===== config.mk =====
export PLATFORM = asap7
export DESIGN_NAME = spi_link_arbiter
export DESIGN_NICKNAME = d
export VERILOG_FILES = /design/src/rtl/spi_link_arbiter.sv
export SDC_FILE = /design/constraint.sdc
export NUM_CORES = 1
export LEC_CHECK = 0
export BUFFER_PORTS_ARGS = -buffer_cell BUFx2_ASAP7_75t_R
export CORE_ASPECT_RATIO = 1.25
export CORE_UTILIZATION = 55
export CORNER = BC
export DETAILED_ROUTE_END_ITERATION = 10
export PLACE_DENSITY = 0.92
export SLEW_MARGIN = 10
export SYNTH_ARGS = -nofsm -noshare
export SYNTH_HDL_FRONTEND = slang
export SYNTH_SLANG_ARGS = --single-unit

===== constraint.sdc =====
# times in ps, capacitances in fF
create_clock -name clk -period 540 [get_ports clk]
set_input_delay 81 -clock clk [delete_from_list [all_inputs] [get_ports clk]]
set_output_delay 81 -clock clk [all_outputs]
set_load 1 [all_outputs]

===== src/rtl/spi_link_arbiter.sv =====
`default_nettype none
// ==========================================================================
// spi_link_arbiter - round-robin scheduler sharing one SPI byte link (rev 1.0)
// ==========================================================================
module spi_link_arbiter #(
  parameter int N_REQ = 4,
  parameter int BITS  = 8
) (
  input  logic               clk,
  input  logic               clr,
  input  logic [N_REQ-1:0]   req,
  input  logic [8*N_REQ-1:0] tx_data,
  output logic [N_REQ-1:0]   gnt,
  output logic [N_REQ-1:0]   done,
  output logic [7:0]         rx_data,
  output logic               busy,
  output logic               err,
  output logic [7:0]         s_data,
  output logic               s_write,
  output logic               s_te,
  input  logic               s_empty,
  output logic               r_read,
  output logic               r_re,
  input  logic               r_full,
  input  logic [7:0]         r_data
);
  localparam int GW = (N_REQ > 1) ? $clog2(N_REQ) : 1;
  localparam int CW = $clog2(BITS) + 1;
  localparam logic [CW-1:0] BCNT_LAST = CW'(BITS - 1);

  typedef enum logic [2:0] {
    IDLE    = 3'd0,
    LOAD    = 3'd1,
    SHIFT   = 3'd2,
    CAPTURE = 3'd3,
    FIN     = 3'd4
  } state_t;

  state_t           state, state_nxt;
  logic [GW-1:0]    g, ptr, pick, idx;
  logic             pick_valid;
  logic [CW-1:0]    bcnt;
  logic [N_REQ-1:0] g_onehot;
  logic [7:0]       tx_byte [N_REQ];

  for (genvar i = 0; i < N_REQ; i++) begin : g_tx_bytes
    assign tx_byte[i] = tx_data[8*i +: 8];
  end

  assign g_onehot = N_REQ'(1) << g;

  // Search starts one past the last served requester so it has lowest priority.
  always_comb begin
    pick_valid = 1'b0;
    pick       = ptr;
    idx        = ptr;
    for (int k = 1; k <= N_REQ; k++) begin
      idx = GW'((int'(ptr) + k) % N_REQ);
      if (!pick_valid && req[idx]) begin
        pick_valid = 1'b1;
        pick       = idx;
      end
    end
  end

  always_comb begin
    state_nxt = state;
    gnt       = '0;
    done      = '0;
    busy      = 1'b1;
    s_write   = 1'b0;
    s_te      = 1'b0;
    r_read    = 1'b0;
    r_re      = 1'b0;
    case (state)
      IDLE: begin
        busy = 1'b0;
        if (pick_valid) state_nxt = LOAD;
      end
      LOAD: begin
        gnt       = g_onehot;
        s_write   = 1'b1;
        r_read    = 1'b1;
        state_nxt = SHIFT;
      end
      SHIFT: begin
        gnt  = g_onehot;
        s_te = 1'b1;
        r_re = 1'b1;
        if (bcnt == BCNT_LAST) state_nxt = CAPTURE;
      end
      CAPTURE: begin
        gnt       = g_onehot;
        r_read    = 1'b1;
        state_nxt = FIN;
      end
      FIN: begin
        gnt       = g_onehot;
        done      = g_onehot;
        state_nxt = IDLE;
      end
      default: begin
        busy      = 1'b0;
        state_nxt = IDLE;
      end
    endcase
  end

  always_ff @(posedge clk or negedge clr) begin
    if (!clr) begin
      state   <= IDLE;
      bcnt    <= '0;
      g       <= '0;
      ptr     <= GW'(N_REQ - 1);
      s_data  <= '0;
      rx_data <= '0;
      err     <= 1'b0;
    end else begin
      state <= state_nxt;
      bcnt  <= (state == SHIFT && bcnt != BCNT_LAST) ? bcnt + 1'b1 : '0;
      if (state == IDLE && pick_valid) begin
        g      <= pick;
        s_data <= tx_byte[pick];
      end
      // Both sides must report a complete byte at capture time.
      if (state == CAPTURE) begin
        rx_data <= r_data;
        if (!s_empty || !r_full) err <= 1'b1;
      end
      if (state == FIN) ptr <= g;
    end
  end
endmodule
`default_nettype wire


==> results of run 1 <==
## synthesized netlist by cell type (all sizes together)
cell        n  area, um2
AND2       19       1.66
AND3       21       1.84
AND4       17       1.75
AO21       10      0.875
AO221       9       1.31
AOI21       1      0.117
BUF        15       1.24
DFFASRHQN  28       10.6
INV        30       1.31
NAND2       5      0.437
NOR2       18       1.57
OA21       13       1.33
OA211      11       1.28
OAI21       5      0.583
OR2         1     0.0875
OR3         5      0.437
OR4        10       1.02
TIEHI       1     0.0437
XNOR2       1      0.160
XOR2        1      0.160
## registers in the layout (all words and copies together) (netlist names)
register  count
rx_data       8
g             2
state         3
err           1
s_data        8
ptr           2
bcnt          4
## worst min-delay path by stage
stage                    to  slack, ps    start  depth (start not counted)
floorplan           bcnt[3]         42  bcnt[3]                          2
global placement    bcnt[3]         43  bcnt[3]                          2
detailed placement  bcnt[3]         46  bcnt[3]                          2
CTS                 bcnt[3]         48  bcnt[3]                          2
global route            err         48      err                          2
finish              bcnt[3]         47  bcnt[3]                          2
## report_power, final
group / switching [mW] / internal, mW / leakage, nW
logic: 0.146 / 0.153 / 14.7
clock network: 0.0249 / 0.00884 / 0.179
registers: 0.0389 / 0.122 / 3.17
total: 0.210 / 0.284 / 18.1
## area by class of cell
type / count / area share
clock buffers: 3 / 0.00618
clock inverters: 1 / 0.00206
inverters: 30 / 0.0371
multi-input cells: 147 / 0.413
flip-flops and latches: 28 / 0.300
well taps: 58 / 0.0478
tie cells: 28 / 0.0346
repair buffers: 77 / 0.159
## worst register-to-register path: cells and delay by family, from the launching register on
family | cells | stage delay, ps
AO/OA/AOI/OAI | 2 | 82
buffers and inverters | 1 | 38
flip-flops | 1 | 72
AND/OR/NAND/NOR | 2 | 38
## per-layer routing
layer / track usage / vias to the layer above
M1: - / 932
M2: 0.177 / 1247
M3: 0.176 / 190
M4: 0.0276 / 47
M5: 0.0460 / 0
M6: 0 / 0
M7: 0 / -
## cell families (layout without fill, tap and decap cells)
kind of cell | Yosys count | in the layout | synth area share
AOI/OAI and AO/OA | 49 | 49 | 0.197
xor gates and xnor gates | 2 | 2 | 0.0115
DFF | 28 | 28 | 0.381
and+or+nand+nor | 96 | 96 | 0.316
other | 1 | 28 | 0.00157
buffers and inverters | 45 | 111 | 0.0917
==> results.ini, run 1 <==
[finish]
multi_input_area_um2=14.6
final_util=0.715
most-common-layout-cells=80 x BUFx2, 30 x INVx1, 28 x DFFASRHQNx1, 28 x TIEHIx1, 21 x AND3x1
diodes=0
fin_nets=363
fin_cells=372
fin_area_um2=35.4
final_common_cell=BUFx2
fill_cells=283
area_growth_pct=27.1
seqCellArea_um2=10.6
drive_above_1_share=0.408

[clock_network]
cts.clk_slew.worst_paths_ps=36
post-cts-setup-buffer-count=0
cts_resized=0
cts-buffers-inserted=3
holdBufCountCts=0
clk_latency_ps=39
clk_path_buf_depth=2
cts_root_buf=BUFx2
cts_tree=done
clock-sinks=28
cts_max_level=1

[sta]
max_slew.worst_pin.slew_ps=112
hold-worst-slack_ps=47.3
slew_headroom=0.651
fin_crit_sh=0.507
finalSetupViolations=0
max_freq_ghz=3.65
hold_viol=0
slew_viol_final=0
setup_ws_ps=266
fin_setup_tns_ps=0
fin_crit_ps=274
skew_ps=3.84
rsz0062_at_grt=no

[drt]
vias=2416
wl_um=599
wl_per_cell_um=1.61
wl_m4_um=67
wl_m2_um=187
route.detailed.drc=0
ant_nets=0
viasPerCell=6.49
firstDrtPassIters=2
drtIter0Drc=68
m3_length_um=296
highest_layer=M5

[critical_path]
cp.depth=4
endpoint=gnt[2]
rr_worst_depth=5
worst-path-buf-inv=1
crit_path_start_kind=flop
cp_slowest_stage_delay_ps=61
arrival_ps=193
cp.required_ps=459
cp-startpoint=state[1]
critical_path.max_fanout=6
r2r-end=s_data[4]
rrSetupSlack_ps=301
r2r-start=ptr[1]
path_cells=NAND2x1 > XNOR2x2 > AND3x1 > BUFx2
crit_family=flip-flops
cp_slowest_cell=DFFASRHQNx1
end_kind=output port
path_class=reg -> out

[floorplanning]
ios=78
placementRows=29
die_y_um=9.95
dieWidth_um=8.36
initial_core_util=0.563
dieArea_um2=83.2
core-area_um2=49.5

[grt]
grt.overflow.total=0
grt_max_degree=29
first_global_vias=2281
gr-usage-all-layers=0.0869
grt_pass1_wl_um=946

[min_path]
hold_path_class=reg -> reg

[pwr]
peakVddDrop_mv=2.97
power_mw=0.495
power.density_mw_per_mm2=14000
leakagePower_nw=18.1

[outcome]
status=complete, no violations

[yosys]
synth_cell_types=22
ys_seq_area_frac=0.381
yosys_warnings=1
synthCells=221
synth_seq_cells=28
avgSynthCellArea_um2=0.126
synth.cell_area_um2=27.8

[placement]
gp_congestion=0.530
dp_cells=368
dp_slack_ps=260
dp_hpwl_um=473
place_area_um2=35.1
numPortBuffers=77

[run]
drv_cap=0

(Power assumes the default switching activity.)
==> inputs of run 2 (changes only) <==
--- a/config.mk
+++ b/config.mk
@@ -7,10 +7,10 @@
 export LEC_CHECK = 0
 export BUFFER_PORTS_ARGS = -buffer_cell BUFx2_ASAP7_75t_R
 export CORE_ASPECT_RATIO = 1.25
-export CORE_UTILIZATION = 55
+export CORE_UTILIZATION = 46
 export CORNER = BC
 export DETAILED_ROUTE_END_ITERATION = 10
-export PLACE_DENSITY = 0.92
+export PLACE_DENSITY = 0.83
 export SLEW_MARGIN = 10
 export SYNTH_ARGS = -nofsm -noshare
 export SYNTH_HDL_FRONTEND = slang
==> constraint.sdc (replaced) <==
# times in ps, capacitances in fF
create_clock -name clk -period 240 [get_ports clk]
set_input_delay 36 -clock clk [delete_from_list [all_inputs] [get_ports clk]]
set_output_delay 36 -clock clk [all_outputs]
set_load 1 [all_outputs]
==> run 2 against run 1 <==
Net effect: worst setup slack worse by 260 ps; critical endpoint unchanged; largest power group unchanged; die area is 15% higher; total power is 130% higher; register-to-register slack worse by 260 ps; global-route usage is 0.85 points lower; clock power is 120% higher; flip-flop and latch count stayed put; sequential share of layout area is 0.25 points lower.
==> results.ini, run 2 (same netlist as run 1, synthesis figures left out) <==
[clock_network]
cts-buffers-inserted=3  ; unchanged
cts_max_level=1  ; unchanged
holdBufCountCts=0  ; unchanged
clk_path_buf_depth=2  ; unchanged
cts_tree=done
cts.clk_slew.worst_paths_ps=37  ; about the same
cts_root_buf=BUFx2
clock-sinks=28  ; unchanged
cts_resized=0  ; unchanged
clk_latency_ps=39  ; about the same
post-cts-setup-buffer-count=0  ; unchanged

[critical_path]
rr_worst_depth=4  ; -1
arrival_ps=194  ; about the same
crit_path_start_kind=flop
crit_family=flip-flops
cp.required_ps=204  ; -255 ps
worst-path-buf-inv=1  ; unchanged
end_kind=output port
cp_slowest_cell=DFFASRHQNx1
path_class=reg -> out
path_cells=NAND2x1 > XNOR2x2 > AND3x1 > BUFx2
critical_path.max_fanout=6  ; unchanged
cp.depth=4  ; unchanged
cp_slowest_stage_delay_ps=61  ; about the same

[placement]
dp_cells=374  ; +1.6%
dp_hpwl_um=491  ; +3.8%
numPortBuffers=77  ; unchanged
gp_congestion=0.501  ; -5.4%
place_area_um2=35.4  ; +0.83%
dp_slack_ps=48.1  ; -212 ps

[sta]
fin_crit_ps=230
slew_headroom=0.642  ; -0.00877
fin_crit_sh=0.957
fin_setup_tns_ps=0  ; unchanged
finalSetupViolations=0  ; unchanged
hold_viol=0  ; unchanged
setup_ws_ps=10.4  ; -256 ps
max_slew.worst_pin.slew_ps=115  ; +2.81 ps
max_freq_ghz=4.36
skew_ps=3.99  ; +0.151 ps
hold-worst-slack_ps=4.26  ; -43.0 ps
slew_viol_final=0  ; unchanged
rsz0062_at_grt=no

[finish]
reg_top3=rx_data x8, s_data x8, bcnt x4
final_util=0.616  ; -0.0986
fin_area_um2=35.7  ; +0.82%
final_common_cell=BUFx2
fin_nets=365  ; +0.55%
fin_cells=378  ; +1.6%
fill_cells=380  ; +34%
diodes=0  ; unchanged
most-common-layout-cells=80 x BUFx2, 30 x INVx1, 28 x DFFASRHQNx1, 28 x TIEHIx1, 21 x AND3x1
drive_above_1_share=0.411  ; +0.00375
area_growth_pct=28.1

[pwr]
peakVddDrop_mv=6.65  ; +120%
leakagePower_nw=18.2  ; +0.70%
power_mw=1.12  ; +130%
power.density_mw_per_mm2=31400  ; +120%

[floorplanning]
initial_core_util=0.481  ; -0.0815
core-area_um2=57.9  ; +17%
dieWidth_um=8.96  ; +7.1%
die_y_um=10.7  ; +7.5%
dieArea_um2=95.8  ; +15%
placementRows=31  ; +6.9%
ios=78  ; unchanged

[grt]
first_global_vias=2304  ; +1.0%
grt_pass1_wl_um=966  ; +2.1%
gr-usage-all-layers=0.0784  ; -0.00849
grt.overflow.total=0  ; unchanged
grt_max_degree=29  ; unchanged

[drt]
viasPerCell=6.21  ; -4.3%
wl_m2_um=194  ; +3.7%
wl_m4_um=48  ; -28%
ant_nets=0  ; unchanged
firstDrtPassIters=4  ; +2
drtIter0Drc=50  ; -26%
vias=2349  ; -2.8%
m3_length_um=315  ; +6.4%
route.detailed.drc=0  ; unchanged
wl_per_cell_um=1.63  ; +1.5%
wl_um=618  ; +3.2%

[outcome]
status=complete, no violations

[run]
drv_cap=0  ; unchanged

[min_path]
hold_path_class=in -> async

==> run 2: area by class of cell <==
class,instances,area (um2),area share
Clock buffer,3,0.219,0.00613
Clock inverter,1,0.0729,0.00204
Inverter,30,1.31,0.0368
Multi-Input combinational cell,147,14.6,0.410
Sequential cell,28,10.6,0.298
Tap cell,62,1.81,0.0507
Tie cell,28,1.22,0.0343
Timing Repair Buffer,79,5.79,0.162
==> run 2: per-layer routing <==
layer,part of all wire,global-route usage
M2,0.31,0.146
M3,0.51,0.166
M4,0.078,0.0202
M5,0.097,0.0507
M6,0,0
M7,0,0
==> run 2: path summary, 6_finish.rpt <==
check	startpoint	end	slack, ps
max	state[1]	gnt[2]	10
min	clr	bcnt[0]	4
max reg2reg	state[2]	s_data[5]	41
min reg2reg	bcnt[3]	bcnt[3]	45
max in group asynchronous	clr	ptr[1]	192
min in group clk	r_data[5]	rx_data[5]	5
==> run 2: where the power goes <==
part | internal, mW | switching, mW | leakage, nW | total, mW
clock network | 0.0198 | 0.0555 | 0.179 | 0.0754
registers | 0.275 | 0.0774 | 3.17 | 0.352
logic | 0.352 | 0.341 | 14.9 | 0.694
==> inputs of run 3 (changes only) <==
--- a/config.mk
+++ b/config.mk
@@ -7,10 +7,10 @@
 export LEC_CHECK = 0
 export BUFFER_PORTS_ARGS = -buffer_cell BUFx2_ASAP7_75t_R
 export CORE_ASPECT_RATIO = 1.25
-export CORE_UTILIZATION = 46
+export CORE_UTILIZATION = 51
 export CORNER = BC
 export DETAILED_ROUTE_END_ITERATION = 10
-export PLACE_DENSITY = 0.83
+export PLACE_DENSITY = 0.87
 export SLEW_MARGIN = 10
 export SYNTH_ARGS = -nofsm -noshare
 export SYNTH_HDL_FRONTEND = slang
==> constraint.sdc (replaced) <==
# times in ps, capacitances in fF
create_clock -name clk -period 220 [get_ports clk]
set_input_delay 33 -clock clk [delete_from_list [all_inputs] [get_ports clk]]
set_output_delay 33 -clock clk [all_outputs]
set_load 1 [all_outputs]
==> run 3 against run 2 <==
Net effect: global-route usage is 0.14 points higher; register-to-register slack worse by 17 ps; core utilization is 6.6 points higher; critical endpoint is now gnt[3]; die area down 7.8%; sequential power increased by 7.1%; critical path depth unchanged; largest power group unchanged; first-iteration DRC count up 76%; hold slack got worse by 3.2 ps; clock skew decreased by 0.20 ps.
==> results.ini, run 3 (same netlist as run 1, synthesis figures left out) <==
[outcome]
status=complete, no violations

[critical_path]
crit_path_start_kind=flop
path_class=reg -> out
path_cells=NAND2x2 > XNOR2x2 > AND3x1 > BUFx2
arrival_ps=179  ; -14 ps
cp.required_ps=187  ; -17 ps
critical_path.max_fanout=5  ; -1
cp_slowest_cell=DFFASRHQNx1
rrSetupSlack_ps=24  ; -17 ps
cp_slowest_stage_delay_ps=58  ; -2 ps
end_kind=output port

[clock_network]
holdBufCountCts=0  ; unchanged
cts_root_buf=BUFx2
cts-buffers-inserted=3  ; unchanged
cts.clk_slew.worst_paths_ps=35  ; -2 ps
clk_path_buf_depth=2  ; unchanged
cts_tree=done
clock-sinks=28  ; unchanged
clk_latency_ps=39  ; about the same
cts_max_level=1  ; unchanged

[floorplanning]
placementRows=30  ; -3.2%
die_y_um=10.3  ; -4.1%
dieWidth_um=8.61  ; -3.9%
initial_core_util=0.526  ; +0.0448
core-area_um2=52.9  ; -8.5%
dieArea_um2=88.3  ; -7.8%
ios=78  ; unchanged

[sta]
fin_crit_ps=212
fin_setup_tns_ps=0  ; unchanged
setup_ws_ps=7.56  ; -2.85 ps
fin_crit_sh=0.966
max_slew.worst_pin.slew_ps=91.5  ; -23.1 ps
slew_headroom=0.714  ; +0.0720
rsz0062_at_grt=no
slew_viol_final=0  ; unchanged
finalSetupViolations=0  ; unchanged
skew_ps=3.80  ; -0.198 ps
hold_viol=0  ; unchanged
max_freq_ghz=4.71

[finish]
drive_above_1_share=0.424  ; +0.0123
area_growth_pct=29.7
fin_nets=370  ; +1.4%
reg_top3=rx_data x8, s_data x8, bcnt x4
most-common-layout-cells=80 x BUFx2, 30 x INVx1, 28 x DFFASRHQNx1, 28 x TIEHIx1, 21 x AND3x1
multi_input_area_um2=14.7  ; +0.40%
fill_cells=305  ; -20%
final_common_cell=BUFx2
diodes=0  ; unchanged
seqCellArea_um2=10.6  ; unchanged

[drt]
route.detailed.drc=0  ; unchanged
ant_nets=0  ; unchanged
vias=2374  ; +1.1%
wl_per_cell_um=1.53  ; -6.6%
drtIter0Drc=88  ; +76%
viasPerCell=6.23  ; +0.27%
wl_um=582  ; -5.8%
firstDrtPassIters=4  ; unchanged

[pwr]
power_frac_seq=0.302  ; -0.012
clkPwrFrac=0.065  ; -0.002
combPwrFrac=0.633  ; +0.014
power_mw=1.25  ; +11%
power_switching_mw=0.521  ; +9.9%
leakagePower_nw=18.7  ; +2.8%
power.density_mw_per_mm2=34500  ; +9.7%
power.internal_mw=0.724  ; +12%
sw_frac_of_total=0.418  ; -0.00451
peakVddDrop_mv=8.65  ; +30%

[min_path]
hold_path_class=in -> async

[placement]
gp_congestion=0.511  ; +2.0%
dp_slack_ps=32.6  ; -15.4 ps
dp_hpwl_um=471  ; -4.2%
numPortBuffers=77  ; unchanged

[grt]
grt_max_degree=29  ; unchanged
grt_pass1_wl_um=930  ; -3.7%
gr-usage-all-layers=0.0798  ; +0.00141
grt.overflow.total=0  ; unchanged
first_global_vias=2267  ; -1.6%

[run]
drv_cap=0  ; unchanged

run 3: changes by cell type in the layout (fill, tap and decap cells not counted):
cell | before | now
BUFx3 | 2 | 7
NAND2x1 | 5 | 4
NAND2x2 | 0 | 1
run 3: power by group through the flow:
stage	logic (mW)	registers, mW	clock network, mW
finish	0.788	0.377	0.0804
global route	0.825	0.381	0.0865
CTS	0.782	0.374	0.0824
detailed placement	0.772	0.383	0
global placement	0.766	0.381	0
floorplan	0.640	0.375	0
run 3: per-layer routing:
layer / vias to the layer above / global-route usage / routed length [um]
M7: - / 0 / 0
M6: 0 / 0 / 0
M5: 0 / 0.0414 / 49
M4: 57 / 0.0173 / 42
M3: 150 / 0.170 / 296
M2: 1221 / 0.161 / 193
M1: 946 / - / -
run 3: area by class of cell:
cell class,instances,share of cell area
inverters,30,0.0363
clock buffers,3,0.00606
well taps,60,0.0485
tie cells,28,0.0339
repair buffers,84,0.172
flip-flops and latches,28,0.294
clock inverters,1,0.00202
multi-input cells,147,0.407
run 3: worst paths after layout:
path	endpoint	start	depth (start not counted)
max	gnt[3]	state[0]	4
min	s_data[5]	clr	1
max reg2reg	s_data[5]	ptr[0]	5
min reg2reg	bcnt[3]	bcnt[3]	2
max in group asynchronous	ptr[1]	clr	1
min in group clk	rx_data[7]	r_data[7]	2
run 3: repair_timing:
| action | CTS | global route |
|---|---|---|
| setup buffers | 1 | 1 |
| pin swaps | 0 | 1 |
| hold endpoints to repair | 0 | 0 |
| resized for setup | 0 | 1 |
| setup endpoints to repair | 4 | 4 |
run 3: worst max-delay path: cells and delay by family, from the launching register on:
kind	cells	cell delay, ps
simple gates	2	39
xor+xnor	1	28
buf+inv	1	14
flops	1	58
run 3: per-stage QoR:
| stage | cell area, um2 | util | hold WS (ps) | std cells |
|---|---|---|---|---|
| 6_report | 36.1 | 0.682 | 1.09 | 381 |
| 2_1_floorplan | 29.0 | - | 7.21 | 248 |
| 5_1_grt | 36.1 | 0.682 | 0.0148 | 381 |
| 4_1_cts | 36.0 | 0.679 | 1.79 | 380 |
| 3_5_place_dp | 35.6 | 0.672 | 43.5 | 375 |
| 3_3_place_gp | 35.6 | 0.672 | 43.5 | 375 |
